<file path="src/rtl/fifo_level.sv">
// Parametrised single-clock FIFO with occupancy count, almost-full/almost-empty flags, synchronous flush
// and a registered read port. Define FIFO_LEVEL_ERR_EN to add sticky overflow/underflow flags.
module fifo_level #(
  parameter int ADDRESS_WIDTH = 4,
  parameter int DATA_WIDTH    = 32,
  parameter int AFULL_LEVEL   = 14,
  parameter int AEMPTY_LEVEL  = 2
) (
  input  logic                    fifolvl_clk_i,
  input  logic                    fifolvl_rstn_i,
  input  logic                    fifolvl_flush_i,
  input  logic                    fifolvl_write_i,
  input  logic [DATA_WIDTH-1:0]   fifolvl_wdata_i,
  input  logic                    fifolvl_read_i,
  output logic [DATA_WIDTH-1:0]   fifolvl_rdata_o,
  output logic                    fifolvl_rvalid_o,
  output logic                    fifolvl_full_o,
  output logic                    fifolvl_empty_o,
  output logic                    fifolvl_afull_o,
  output logic                    fifolvl_aempty_o,
  output logic [ADDRESS_WIDTH:0]  fifolvl_count_o,
  output logic                    fifolvl_ovf_o,
  output logic                    fifolvl_udf_o
);

  localparam int DEPTH = 1 << ADDRESS_WIDTH;

  typedef logic [ADDRESS_WIDTH-1:0] ptr_t;
  typedef logic [ADDRESS_WIDTH:0]   cnt_t;
  typedef logic [DATA_WIDTH-1:0]    word_t;

  localparam ptr_t PTR_ONE    = ptr_t'(1);
  localparam cnt_t CNT_ONE    = cnt_t'(1);
  localparam cnt_t DEPTH_CNT  = cnt_t'(DEPTH);
  localparam cnt_t AFULL_CNT  = cnt_t'(AFULL_LEVEL);
  localparam cnt_t AEMPTY_CNT = cnt_t'(AEMPTY_LEVEL);

  word_t mem_q [DEPTH];

  ptr_t  wptr_q,   wptr_d;
  ptr_t  rptr_q,   rptr_d;
  cnt_t  count_q,  count_d;
  word_t rdata_q,  rdata_d;
  logic  rvalid_q, rvalid_d;
  logic  full_q,   full_d;
  logic  empty_q,  empty_d;
  logic  afull_q,  afull_d;
  logic  aempty_q, aempty_d;

  logic rd_acc;
  logic wr_acc;
  logic mem_we;

  always_comb begin
    // NOTE: every signal gets a default first so no path through this block infers a latch.
    wptr_d   = wptr_q;
    rptr_d   = rptr_q;
    count_d  = count_q;
    rdata_d  = rdata_q;
    rvalid_d = 1'b0;

    // A read frees a slot this cycle, so a write into a full FIFO is still accepted alongside it.
    rd_acc = fifolvl_read_i & ~empty_q;
    wr_acc = fifolvl_write_i & (~full_q | rd_acc);
    mem_we = wr_acc & ~fifolvl_flush_i;

    if (fifolvl_flush_i) begin
      wptr_d  = '0;
      rptr_d  = '0;
      count_d = '0;
    end else begin
      rvalid_d = rd_acc;
      if (wr_acc) wptr_d = wptr_q + PTR_ONE;
      if (rd_acc) begin
        rptr_d  = rptr_q + PTR_ONE;
        rdata_d = mem_q[rptr_q];
      end
      case ({wr_acc, rd_acc})
        2'b10:   count_d = count_q + CNT_ONE;
        2'b01:   count_d = count_q - CNT_ONE;
        default: count_d = count_q;
      endcase
    end

    // Flags are computed from the next count so they change on the same edge as the count itself.
    full_d   = (count_d == DEPTH_CNT);
    empty_d  = (count_d == '0);
    afull_d  = (count_d >= AFULL_CNT);
    aempty_d = (count_d <= AEMPTY_CNT);
  end

  always_ff @(posedge fifolvl_clk_i or negedge fifolvl_rstn_i) begin
    if (!fifolvl_rstn_i) begin
      // NOTE: sequential state uses non-blocking assignments so every flop samples pre-edge values.
      wptr_q   <= '0;
      rptr_q   <= '0;
      count_q  <= '0;
      rdata_q  <= '0;
      rvalid_q <= 1'b0;
      full_q   <= 1'b0;
      empty_q  <= 1'b1;
      afull_q  <= 1'b0;
      aempty_q <= 1'b1;
    end else begin
      wptr_q   <= wptr_d;
      rptr_q   <= rptr_d;
      count_q  <= count_d;
      rdata_q  <= rdata_d;
      rvalid_q <= rvalid_d;
      full_q   <= full_d;
      empty_q  <= empty_d;
      afull_q  <= afull_d;
      aempty_q <= aempty_d;
    end
  end

  // NOTE: storage has no reset; stale words are unreachable because the pointers and count are reset.
  always_ff @(posedge fifolvl_clk_i) begin
    if (mem_we) mem_q[wptr_q] <= fifolvl_wdata_i;
  end

`ifdef FIFO_LEVEL_ERR_EN
  logic ovf_q, ovf_d;
  logic udf_q, udf_d;

  always_comb begin
    ovf_d = ovf_q;
    udf_d = udf_q;
    if (fifolvl_flush_i) begin
      ovf_d = 1'b0;
      udf_d = 1'b0;
    end else begin
      if (fifolvl_write_i & full_q & ~rd_acc) ovf_d = 1'b1;
      if (fifolvl_read_i & empty_q)           udf_d = 1'b1;
    end
  end

  always_ff @(posedge fifolvl_clk_i or negedge fifolvl_rstn_i) begin
    if (!fifolvl_rstn_i) begin
      ovf_q <= 1'b0;
      udf_q <= 1'b0;
    end else begin
      ovf_q <= ovf_d;
      udf_q <= udf_d;
    end
  end

  assign fifolvl_ovf_o = ovf_q;
  assign fifolvl_udf_o = udf_q;
`else
  assign fifolvl_ovf_o = 1'b0;
  assign fifolvl_udf_o = 1'b0;
`endif

  assign fifolvl_rdata_o  = rdata_q;
  assign fifolvl_rvalid_o = rvalid_q;
  assign fifolvl_full_o   = full_q;
  assign fifolvl_empty_o  = empty_q;
  assign fifolvl_afull_o  = afull_q;
  assign fifolvl_aempty_o = aempty_q;
  assign fifolvl_count_o  = count_q;

endmodule

</file>
<file path="config.mk">
export PLATFORM = asap7
export DESIGN_NAME = fifo_level
export DESIGN_NICKNAME = d
export VERILOG_FILES = /design/src/rtl/fifo_level.sv
export SDC_FILE = /design/constraint.sdc
export NUM_CORES = 1
export LEC_CHECK = 0
export BUFFER_PORTS_ARGS = -buffer_cell BUFx2_ASAP7_75t_R
export CAP_MARGIN = 5
export CORE_ASPECT_RATIO = 1.75
export CORE_MARGIN = 1
export CORE_UTILIZATION = 34
export CORNER = TC
export DETAILED_ROUTE_END_ITERATION = 10
export SKIP_CTS_REPAIR_TIMING = 1
export SYNTH_ARGS = -nofsm -noshare
export SYNTH_HDL_FRONTEND = slang
export SYNTH_SLANG_ARGS = --single-unit
</file>
<file path="constraint.sdc">
# times in ps, capacitances in fF
create_clock -name fifolvl_clk_i -period 395 [get_ports fifolvl_clk_i]
set_input_delay 19.75 -clock fifolvl_clk_i [delete_from_list [all_inputs] [get_ports fifolvl_clk_i]]
set_output_delay 19.75 -clock fifolvl_clk_i [all_outputs]
set_load 3 [all_outputs]
</file>
==> qor_table.md, run 1 <==
| Group | Result | Reported |
|---|---|---|
| setup path | CP cell instances | AND2x2 -> NAND2x1 -> INVx1 -> FAx1 -> INVx1 -> OR5x1 -> AND3x1 -> OR3x1 -> INVx2 -> AND3x1 |
| floorplanning | Die width | 26.4 µm |
| hold path | Worst hold-check path type | in -> reg |
| routing | Drt first-iter violations | 678 |
| sta | Fin. max-slew vios | 0 |
| clocking | Number of clock sinks | 562 |
| final layout | Final net count | 2674 |
| place | RD Place Congestion | 0.547 |
| sta | Relative slew slack | 39.0% |
| final layout | Share of layout cells above drive strength 1 | 21.3% |
| synth | Post-synthesis instance total | 2556 |
| place | Placement Cell Area | 360 µm² |
| floorplanning | Total core area | 0.00104 mm² |
| sta | Worst hold slack | 1.37 ps |
| setup path | CP max-delay cell | DFFASRHQNx1 |
| grt | Wire length of the first global-routing pass | 12800 µm |
| routing | Final routed DRC violation total | 0 |
| sta | Worst Tran Pin Value | 195 ps |
| clocking | CTS tree | done |
| grt | Total overflow reported by the global router | 0 |
| synth | Number of distinct library cell variants in the gate-level netlist after synthesis | 41 |
| clocking | CTS HTree Levels | 1 |
| synth | Post-synthesis area per instance | 0.139 µm² |
| floorplanning | Die area | 0.00118 mm² |
| place | HPWL after detailed placement | 5110 µm |
| setup path | Worst setup EP type | flop |
| status | Result of the run | completed |
| synth | Part of the Yosys area used for sequential elements | 47.4% |
| final layout | Synthesis-to-finish area growth | 7.44% |
| routing | Wire length per cell after detailed routing | 3.01 µm |
| grt | Global-route usage over all layers | 8.70% |
| sta | Fin crit share | 96.8% |
| power and ir drop | Leakage power | 347 nW |
| power and ir drop | Worst VDD drop | 4560 µV |
| synth | Post-synth design cell area | 355 µm² |
| synth | Biggest area contributors in the synthesized netlist | DFFHQNx1 42%, AO21x1 18%, NOR2x1 13% |
| sta | Peak Freq | 2620 MHz |
| synth | Flops & latches, synth | 562 |
| setup path | Worst Path Max Fanout | 5 |
| clocking | Clock latency at the later pin of the worst-skew pair | 86 ps |
| setup path | Arrival time of the worst setup path | 447 ps |
| sta | Final Skew | 9.33 ps |
| routing | Post-route antenna net violation count | 0 |
| synth | Ranking of synthesized cells by instance count | 731 x AO21x1, 516 x NOR2x1, 512 x DFFHQNx1 |
| synth | Fraction of post-synthesis cell area in the top cell type by area | 42.0% |
| floorplanning | Top-Level Pins | 81 |
| clocking | Cts bufs inserted | 27 |
| floorplanning | Chip Height | 44.8 µm |
| grt | Maximum number of pins on one net before global-route repair | 97 |
| setup path | Largest delay share family, worst path | simple AND/OR/NAND/NOR gates |
| synth | Main synth FF type | DFFHQNx1 |
| routing | Routed vias/inst | 8.01 |
| floorplanning | Placement row count | 158 |
| place | Dpl cells | 2837 |
| power and ir drop | Areal power density over the cells | 12900 mW/mm² |
| synth | Post-synthesis async set-or-reset flop share | 8.90% |
| setup path | CP required | 460 ps |
| setup path | Type of the worst setup path | reg -> reg |
| job | Number of maximum-capacitance violations | 0 |
| place | Count of input and output buffers | 78 |
| final layout | Count of antenna diodes in the layout | 0 |
| clocking | Clock input transition at the sequential cells of the worst setup and hold paths | 20 ps |
| sta | Endpoints failing setup | 0 |
| synth | Dominant cell type by area after synthesis | DFFHQNx1 |
| routing | Final WL | 8950 µm |
| clocking | CTS max path bufs | 3 |
| sta | Min Tclk post-route | 382 ps |
| routing | Vias post-DR | 23800 |
| final layout | Post-route non-filler standard cell count | 2972 |
| clocking | Clock root buffer master | BUFx16f |
| final layout | Design area | 382 µm² |
| routing | TritonRoute pass-1 iters | 4 |
| setup path | Maximum single-stage delay on the critical path | 62 ps |
| sta | Final hold violation count | 0 |
| setup path | Critical Path Source Type | flop |
| synth | Count leader, synth | AO21x1 |
| floorplanning | Initial Utilization | 34.1% |
| setup path | Buffers plus inverters on the worst setup path | 3 |
| synth | Total number of yosys warnings | 1 |
| grt | Via count of the first global-routing pass | 21000 |
-- stage by stage --
stage	util, %	TNS, ps	total power, mW	setup slack (ps)
2_1_floorplan	-	0	3.35	15.2
3_3_place_gp	34.6	0	3.57	19.1
3_5_place_dp	34.6	0	3.58	19.3
4_1_cts	36.0	0	4.93	8.92
5_1_grt	36.7	-1.96	5.05	-1.96
6_report	36.7	0	4.93	12.6
-- final cells by class --
type / count / area [µm²]
fill: 4533 / 660
multi-input combinational: 1694 / 163
tie: 52 / 2.27
timing repair buffer: 242 / 21.6
tap: 316 / 9.21
clock buffer: 45 / 14.4
sequential: 562 / 168
clock inverter: 4 / 0.569
inverter: 57 / 2.62
-- per-layer routing --
layer	up-vias	track usage, %	wire length [µm]
M3	1201	19.7	4750
M1	8877	-	-
M7	-	0	0
M4	116	0.949	609
M5	0	1.38	159
M6	0	0	0
M2	13600	19.8	3430
-- path summary, 6_finish.rpt --
kind	startpoint	end	slack, ps	cells after the start
min	fifolvl_wdata_i[26]	mem_q[7][26]$_DFFE_PP_	1	3
max	fifolvl_empty_o$_DFF_PN1_	fifolvl_full_o$_DFF_PN0_	13	10
max in group asynchronous	fifolvl_rstn_i	fifolvl_full_o$_DFF_PN0_	312	5
min reg2reg	fifolvl_rdata_o[13]$_DFFE_PN0P_	fifolvl_rdata_o[13]$_DFFE_PN0P_	63	1
min in group asynchronous	fifolvl_rstn_i	fifolvl_empty_o$_DFF_PN1_	5	4
max reg2reg	fifolvl_empty_o$_DFF_PN1_	fifolvl_full_o$_DFF_PN0_	13	10
-- placed cells by master, fill, tap and decap left out, drive strengths merged, types with 10 or more instances in the layout --
cell,netlist,layout
AOI211,30,30
TIEHI,1,50
AO22,33,33
AO21,732,732
BUF,241,287
AO221,67,67
INV,57,60
DFFASRHQN,50,50
NOR2,517,517
OA211,66,66
AND2,152,152
NAND2,10,10
AND3,13,13
DFFHQN,512,512
AO222,31,31
-- state kept, by name (all words and copies together) (netlist names) --
signal and count:
rptr_q 4, fifolvl_empty_o 1, fifolvl_full_o 1, mem_q 512
fifolvl_rdata_o 32, fifolvl_aempty_o 1, fifolvl_rvalid_o 1, fifolvl_count_o 5
wptr_q 4, fifolvl_afull_o 1
-- kinds of logic after synthesis --
family                     after synthesis  share of synthesized area, %
AOI/OAI and AO/OA                      972                          27.7
xor gates and xnor gates                 7                         0.316
adders and majority gates                1                        0.0575
buffers and inverters                  298                          6.81
DFF                                    562                          47.4
other                                    2                        0.0246
and+or+nand+nor                        714                          17.7
-- report_power, final --
part	switching (mW)	internal (mW)	total [mW]	leakage, nW
Sequential	0.208	2.16	2.37	120
Clock	0.578	0.808	1.39	23.2
Combinational	0.552	0.616	1.17	204
-- worst register-to-register path: stages (launching register included) --
cell and delay, ps:
DFFASRHQNx1 62, AND2x2 27, NAND2x1 21, INVx1 30
FAx1 43, INVx1 24, OR5x1 52, AND3x1 21
OR3x1 42, INVx2 14, AND3x1 24
Note: power is estimated with default switching activity, not from simulation.
==> run 2, diff against run 1 <==
--- a/config.mk
+++ b/config.mk
@@ -9,7 +9,7 @@
 export CAP_MARGIN = 5
 export CORE_ASPECT_RATIO = 1.75
 export CORE_MARGIN = 1
-export CORE_UTILIZATION = 34
+export CORE_UTILIZATION = 35
 export CORNER = TC
 export DETAILED_ROUTE_END_ITERATION = 10
 export SKIP_CTS_REPAIR_TIMING = 1
==> qor_table.md, run 2 (synthesized netlist as in run 1, its figures left out) <==
| Group | Result | Reported | Delta |
|---|---|---|---|
| floorplanning | Total core area | 0.00101 mm² | -3.4% |
| setup path | Worst setup EP type | flop |  |
| routing | Routed vias/inst | 7.84 | -2.2% |
| floorplanning | Die width | 26.1 µm | -1.3% |
| setup path | Maximum single-stage delay on the critical path | 62 ps | about the same |
| final layout | Area used by sequential logic in the layout | 168 µm² | unchanged |
| clocking | Cts bufs inserted | 28 | +3.7% |
| setup path | CP cell instances | AND2x2 -> NAND2x1 -> INVx1 -> FAx1 -> INVx1 -> OR5x1 -> AND3x1 -> OR3x1 -> INVx2 -> AND3x1 |  |
| floorplanning | Die area | 0.00115 mm² | -2.7% |
| sta | Final hold violation count | 0 | unchanged |
| floorplanning | Top-Level Pins | 81 | unchanged |
| setup path | Type of the worst setup path | reg -> reg |  |
| final layout | Area used by multi-input combinational logic | 163 µm² | unchanged |
| sta | Fin crit share | 96.2% | -0.62 points |
| power and ir drop | Worst VDD drop | 4150 µV | -8.9% |
| floorplanning | Chip Height | 44.1 µm | -1.4% |
| final layout | Most common cell after layout, fill and taps aside | AO21x1 |  |
| setup path | Setup slack of the most critical reg-to-reg path | 15 ps | +2 ps |
| routing | Wire length per cell after detailed routing | 2.89 µm | -3.9% |
| routing | Drt first-iter violations | 544 | -20% |
| setup path | Critical Path Source Type | flop |  |
| setup path | Worst Path Max Fanout | 5 | unchanged |
| sta | Peak Freq | 2630 MHz | +0.65% |
| setup path | Arrival time of the worst setup path | 466 ps | +19 ps |
| grt | Via count of the first global-routing pass | 21000 | +0.081% |
| final layout | Leading cell types in the layout, fill and taps excluded | 731 x AO21x1, 516 x NOR2x1, 512 x DFFHQNx1 |  |
| sta | Final Skew | 10.9 ps | +1.57 ps |
| sta | Fin. max-slew vios | 0 | unchanged |
| place | RD Place Congestion | 0.560 | +2.5% |
| grt | Wire length of the first global-routing pass | 12600 µm | -2.1% |
| setup path | CP max-delay cell | DFFASRHQNx1 |  |
| sta | Aggregate negative setup slack | 0 ps | unchanged |
| place | Place WS | 16.9 ps | -2.39 ps |
| routing | Vias post-DR | 23700 | -0.63% |
| clocking | CTS HTree Levels | 1 | unchanged |
| sta | Unrepaired setup endpoints after global routing | no |  |
| final layout | Count of antenna diodes in the layout | 0 | unchanged |
| sta | Endpoints failing setup | 0 | unchanged |
| final layout | Total of fill cells in the finished design | 4588 | +1.2% |
| grt | Maximum number of pins on one net before global-route repair | 127 | +31% |
| clocking | Clock input transition at the sequential cells of the worst setup and hold paths | 23 ps | +3 ps |
| final layout | Final net count | 2727 | +2.0% |
| sta | Relative slew slack | 42.5% | +3.5 points |
| clocking | CTS max path bufs | 3 | unchanged |
| grt | Global-route usage over all layers | 8.79% | +0.086 points |
| power and ir drop | Areal power density over the cells | 12300 mW/mm² | -4.6% |
| setup path | CP required | 481 ps | +21 ps |
| place | HPWL after detailed placement | 5110 µm | about the same |
| sta | Worst Tran Pin Value | 184 ps | -11.3 ps |
| sta | Worst Slack Setup Final | 15.1 ps | +2.47 ps |
| hold path | Worst hold-check path type | in -> reg |  |
| clocking | Clock root buffer master | BUFx8 |  |
| routing | TritonRoute pass-1 iters | 4 | unchanged |
| place | Count of input and output buffers | 78 | unchanged |
| routing | Final routed DRC violation total | 0 | unchanged |
| floorplanning | Placement row count | 155 | -1.9% |
| power and ir drop | Leakage power | 344 nW | -0.79% |
| sta | Min Tclk post-route | 380 ps | -2.47 ps |
| final layout | Flip-flop count of the largest register, all copies and words added | 512 | unchanged |
| clocking | Number of clock sinks | 562 | unchanged |
| grt | Total overflow reported by the global router | 0 | unchanged |
| final layout | Share of layout cells above drive strength 1 | 22.8% | +1.5 points |
| clocking | CTS tree | done |  |
| routing | Post-route antenna net violation count | 0 | unchanged |
| final layout | Synthesis-to-finish area growth | 7.37% | about the same |
| clocking | Clock latency at the later pin of the worst-skew pair | 102 ps | +15 ps |
| status | Result of the run | completed |  |
| routing | Final WL | 8740 µm | -2.4% |
| floorplanning | Initial Utilization | 35.3% | +1.2 points |
| final layout | Register name with the most flops | mem_q |  |
| job | Number of maximum-capacitance violations | 0 | unchanged |
-- run 2: cell count changes in the layout (fill, tap and decap cells not counted) --
| cell | change |
|---|---|
| BUFx3 | +1 |
| BUFx8 | +1 |
| BUFx6f | -6 |
| BUFx10 | -4 |
| BUFx24 | -24 |
| BUFx2 | +62 |
| INVx3 | +1 |
| BUFx4f | -1 |
| BUFx16f | +23 |
-- run 2: worst paths after layout --
path / endpoint / cells after the start / from
min: mem_q[7][26]$_DFFE_PP_ / 5 / fifolvl_wdata_i[26]
min in group asynchronous: rptr_q[2]$_DFFE_PN0P_ / 6 / fifolvl_rstn_i
max in group asynchronous: fifolvl_empty_o$_DFF_PN1_ / 6 / fifolvl_rstn_i
min reg2reg: fifolvl_rdata_o[1]$_DFFE_PN0P_ / 1 / fifolvl_rdata_o[1]$_DFFE_PN0P_
max: fifolvl_full_o$_DFF_PN0_ / 10 / fifolvl_empty_o$_DFF_PN1_
max reg2reg: fifolvl_full_o$_DFF_PN0_ / 10 / fifolvl_empty_o$_DFF_PN1_
-- run 2: through the flow --
step | cells | instance area, µm² | hold WS, ps | power (mW) | util (%)
2_1_floorplan | 2606 | 357 | -6.92 | 3.35 | -
3_3_place_gp | 2826 | 359 | 46.5 | 3.55 | 35.7
3_5_place_dp | 2826 | 359 | 45.4 | 3.57 | 35.7
4_1_cts | 2876 | 371 | -70.8 | 4.68 | 36.9
5_1_grt | 3019 | 381 | 5.56 | 4.82 | 37.9
6_report | 3019 | 381 | 9.19 | 4.70 | 37.9
-- run 2: routing by layer --
layer / track usage [%] / vias to the layer above / wire length, µm
M1: - / 8983 / -
M2: 18.8 / 13400 / 3210
M3: 20.6 / 1191 / 4820
M4: 1.20 / 107 / 563
M5: 1.42 / 0 / 145
M6: 0 / 0 / 0
M7: 0 / - / 0
-- run 2: report_power, final --
part	switching (mW)	internal [mW]
sequential	0.209	2.16
combinational	0.547	0.626
clock	0.576	0.577
total	1.33	3.37
-- run 2: final cells by class --
cell class	count	share of cell area, %
inverter	57	0.688
clock buffer	45	2.86
timing repair buffer	294	6.54
multi-input combinational	1694	42.7
tie	52	0.596
sequential	562	44.1
tap	310	2.37
clock inverter	5	0.168
-- run 2: critical path, delay by kind of cell (launching register included) --
| family | cells | cell delay [ps] |
|---|---|---|
| buffers and inverters | 3 | 69 |
| adders and majority gates | 1 | 47 |
| and+or+nand+nor | 6 | 185 |
| DFF | 1 | 62 |
==> run 3, diff against run 2 <==
--- a/config.mk
+++ b/config.mk
@@ -5,13 +5,14 @@
 export SDC_FILE = /design/constraint.sdc
 export NUM_CORES = 1
 export LEC_CHECK = 0
-export BUFFER_PORTS_ARGS = -buffer_cell BUFx2_ASAP7_75t_R
 export CAP_MARGIN = 5
 export CORE_ASPECT_RATIO = 1.75
 export CORE_MARGIN = 1
-export CORE_UTILIZATION = 35
+export CORE_UTILIZATION = 45
 export CORNER = TC
 export DETAILED_ROUTE_END_ITERATION = 10
+export DONT_BUFFER_PORTS = 1
+export PLACE_DENSITY = 0.66
 export SKIP_CTS_REPAIR_TIMING = 1
 export SYNTH_ARGS = -nofsm -noshare
 export SYNTH_HDL_FRONTEND = slang
==> qor_table.md, run 3 (synthesized netlist as in run 1, its figures left out) <==
| Group | Result | Reported | Delta |
|---|---|---|---|
| sta | Final hold violation count | 0 | unchanged |
| grt | Wire length of the first global-routing pass | 12200 µm | -3.3% |
| final layout | Area used by sequential logic in the layout | 168 µm² | unchanged |
| sta | Final Skew | 11.5 ps | +0.571 ps |
| power and ir drop | Areal power density over the cells | 12200 mW/mm² | -0.63% |
| clocking | Number of clock sinks | 562 | unchanged |
| setup path | Critical path startpoint | fifolvl_empty_o$_DFF_PN1_ |  |
| setup path | Setup slack of the most critical reg-to-reg path | 13 ps | -2 ps |
| clocking | Clock input transition at the sequential cells of the worst setup and hold paths | 22 ps | about the same |
| setup path | Maximum single-stage delay on the critical path | 70 ps | +9 ps |
| final layout | Core occupancy in the finished layout | 48.4% | +10 points |
| setup path | Arrival time of the worst setup path | 464 ps | -2 ps |
| setup path | CP cell instances | AND2x2 -> NAND2x1 -> INVx2 -> FAx1 -> INVx1 -> OR5x1 -> AND3x1 -> OR3x1 -> INVx2 -> AND3x1 |  |
| routing | Final WL | 8360 µm | -4.4% |
| power and ir drop | Worst VDD drop | 6790 µV | +63% |
| setup path | CP required | 477 ps | -4 ps |
| floorplanning | Total core area | 783 µm² | -22% |
| clocking | Clock latency at the later pin of the worst-skew pair | 103 ps | about the same |
| routing | Post-route antenna net violation count | 0 | unchanged |
| power and ir drop | Total design power | 4.64 mW | -1.2% |
| grt | Total overflow reported by the global router | 0 | unchanged |
| setup path | Type of the worst setup path | reg -> reg |  |
| final layout | Total of fill cells in the finished design | 3757 | -18% |
| setup path | Worst Path Max Fanout | 4 | -1 |
| setup path | Critical Path Source Type | flop |  |
| routing | Vias post-DR | 23600 | -0.41% |
| setup path | R2R cell count | 10 | unchanged |
| routing | TritonRoute pass-1 iters | 6 | +2 |
| final layout | Design area | 379 µm² | -0.61% |
| setup path | Buffers plus inverters on the worst setup path | 3 | unchanged |
| sta | Endpoints failing setup | 0 | unchanged |
| hold path | Worst hold path startpoint | fifolvl_write_i |  |
| setup path | Reg-to-Reg End | fifolvl_full_o$_DFF_PN0_ |  |
| status | Result of the run | completed |  |
| floorplanning | Placement row count | 137 | -12% |
| routing | Wire length per cell after detailed routing | 2.81 µm | -3.0% |
| setup path | RR Startpoint | fifolvl_empty_o$_DFF_PN1_ |  |
| floorplanning | Top-Level Pins | 81 | unchanged |
| clocking | Clock root buffer master | BUFx8 |  |
| job | Number of maximum-capacitance violations | 0 | unchanged |
| sta | Min Tclk post-route | 382 ps | +1.83 ps |
| power and ir drop | Leakage power | 343 nW | -0.17% |
| routing | Drt first-iter violations | 565 | +3.9% |
| final layout | Area used by multi-input combinational logic | 163 µm² | unchanged |
| place | Placement Cell Area | 352 µm² | -2.1% |
| place | Count of input and output buffers | 0 | -100% |
| final layout | Post-route non-filler standard cell count | 2975 | -1.5% |
| final layout | Share of layout cells above drive strength 1 | 22.7% | -0.19 points |
| final layout | Most common cell after layout, fill and taps aside | AO21x1 |  |
| grt | Global-route usage over all layers | 10.7% | +1.9 points |
| hold path | Worst hold-check path type | in -> reg |  |
| clocking | CTS max path bufs | 3 | unchanged |
| place | Dpl cells | 2712 | -4.0% |
| sta | Fin. max-slew vios | 0 | unchanged |
| floorplanning | Die area | 910 µm² | -21% |
| grt | Via count of the first global-routing pass | 20800 | -0.68% |
| final layout | Leading cell types in the layout, fill and taps excluded | 731 x AO21x1, 516 x NOR2x1, 512 x DFFHQNx1 |  |
| hold path | Hold path cells | 4 | -1 |
| final layout | Count of antenna diodes in the layout | 0 | unchanged |
| routing | Routed vias/inst | 7.92 | +1.1% |
| hold path | Hold worst-path end | mem_q[2][7]$_DFFE_PP_ |  |
| floorplanning | Die width | 23.2 µm | -11% |
| sta | Fin crit share | 96.6% | +0.46 points |
| floorplanning | Chip Height | 39.2 µm | -11% |
| place | RD Place Congestion | 0.564 | +0.70% |
| sta | Relative slew slack | 44.7% | +2.2 points |
| setup path | Largest delay share family, worst path | simple AND/OR/NAND/NOR gates |  |
| setup path | Worst setup EP type | flop |  |
| clocking | CTS tree | done |  |
| clocking | CTS HTree Levels | 1 | unchanged |
| setup path | CP max-delay cell | DFFASRHQNx1 |  |
| grt | Maximum number of pins on one net before global-route repair | 77 | -39% |
| final layout | Flip-flop count of the largest register, all copies and words added | 512 | unchanged |
| sta | Peak Freq | 2620 MHz | -0.48% |
| sta | Worst Tran Pin Value | 177 ps | -7.00 ps |
| routing | Final routed DRC violation total | 0 | unchanged |
| final layout | Final net count | 2718 | -0.33% |
| clocking | Cts bufs inserted | 27 | -3.6% |
| final layout | Register name with the most flops | mem_q |  |
| place | HPWL after detailed placement | 4780 µm | -6.6% |
| final layout | Synthesis-to-finish area growth | 6.71% |  |
| floorplanning | Initial Utilization | 45.4% | +10 points |
run 3: changes by cell type in the layout (fill, tap and decap cells not counted), moves of 4 or more:
cell    before  now
BUFx10       8    3
INVx5        1    5
BUFx2      230  210
BUFx3       41   49
run 3: worst max-delay path by stage:
stage	endpoint	cells after the start
floorplan	fifolvl_full_o$_DFF_PN0_	10
global placement	fifolvl_full_o$_DFF_PN0_	10
detailed placement	fifolvl_full_o$_DFF_PN0_	10
CTS	fifolvl_full_o$_DFF_PN0_	10
global route	fifolvl_full_o$_DFF_PN0_	10
finish	fifolvl_full_o$_DFF_PN0_	10
run 3: per-stage QoR:
stage / setup TNS (ps) / worst slack, ps / hold slack (ps)
3_3_place_gp: 0 / 9.41 / 2.54
5_1_grt: -1.01 / -1.01 / 1.40
2_1_floorplan: 0 / 15.2 / -6.92
4_1_cts: -1.97 / -1.97 / -113
6_report: 0 / 13.3 / 4.52
3_5_place_dp: 0 / 5.81 / 2.61
run 3: where the power goes:
group | internal, mW | total [mW] | leakage [nW] | switching, mW
logic | 0.592 | 1.12 | 206 | 0.531
registers | 2.16 | 2.37 | 120 | 0.208
clock network | 0.553 | 1.15 | 17.3 | 0.597
total | 3.31 | 4.64 | 343 | 1.34
run 3: cell type report:
class,instances,area share [%]
inverters,57,0.696
multi-input cells,1694,42.9
clock inverters,14,0.369
flip-flops and latches,562,44.4
clock buffers,36,2.63
repair buffers,286,6.30
well taps,274,2.11
tie cells,52,0.600
run 3: worst reg2reg max path, stage by stage, from the launching register on:
cell and delay (ps):
DFFASRHQNx1 70, AND2x2 31, NAND2x1 23, INVx2 21
FAx1 42, INVx1 24, OR5x1 52, AND3x1 21
OR3x1 41, INVx2 13, AND3x1 24
run 3: per-layer routing:
| metal | wire length [µm] | global-route usage, % | up-vias |
|---|---|---|---|
| M1 | - | - | 8966 |
| M2 | 3040 | 23.3 | 13200 |
| M3 | 4510 | 24.6 | 1262 |
| M4 | 658 | 1.76 | 113 |
| M5 | 140 | 1.55 | 0 |
| M6 | 0 | 0 | 0 |
| M7 | 0 | 0 | - |
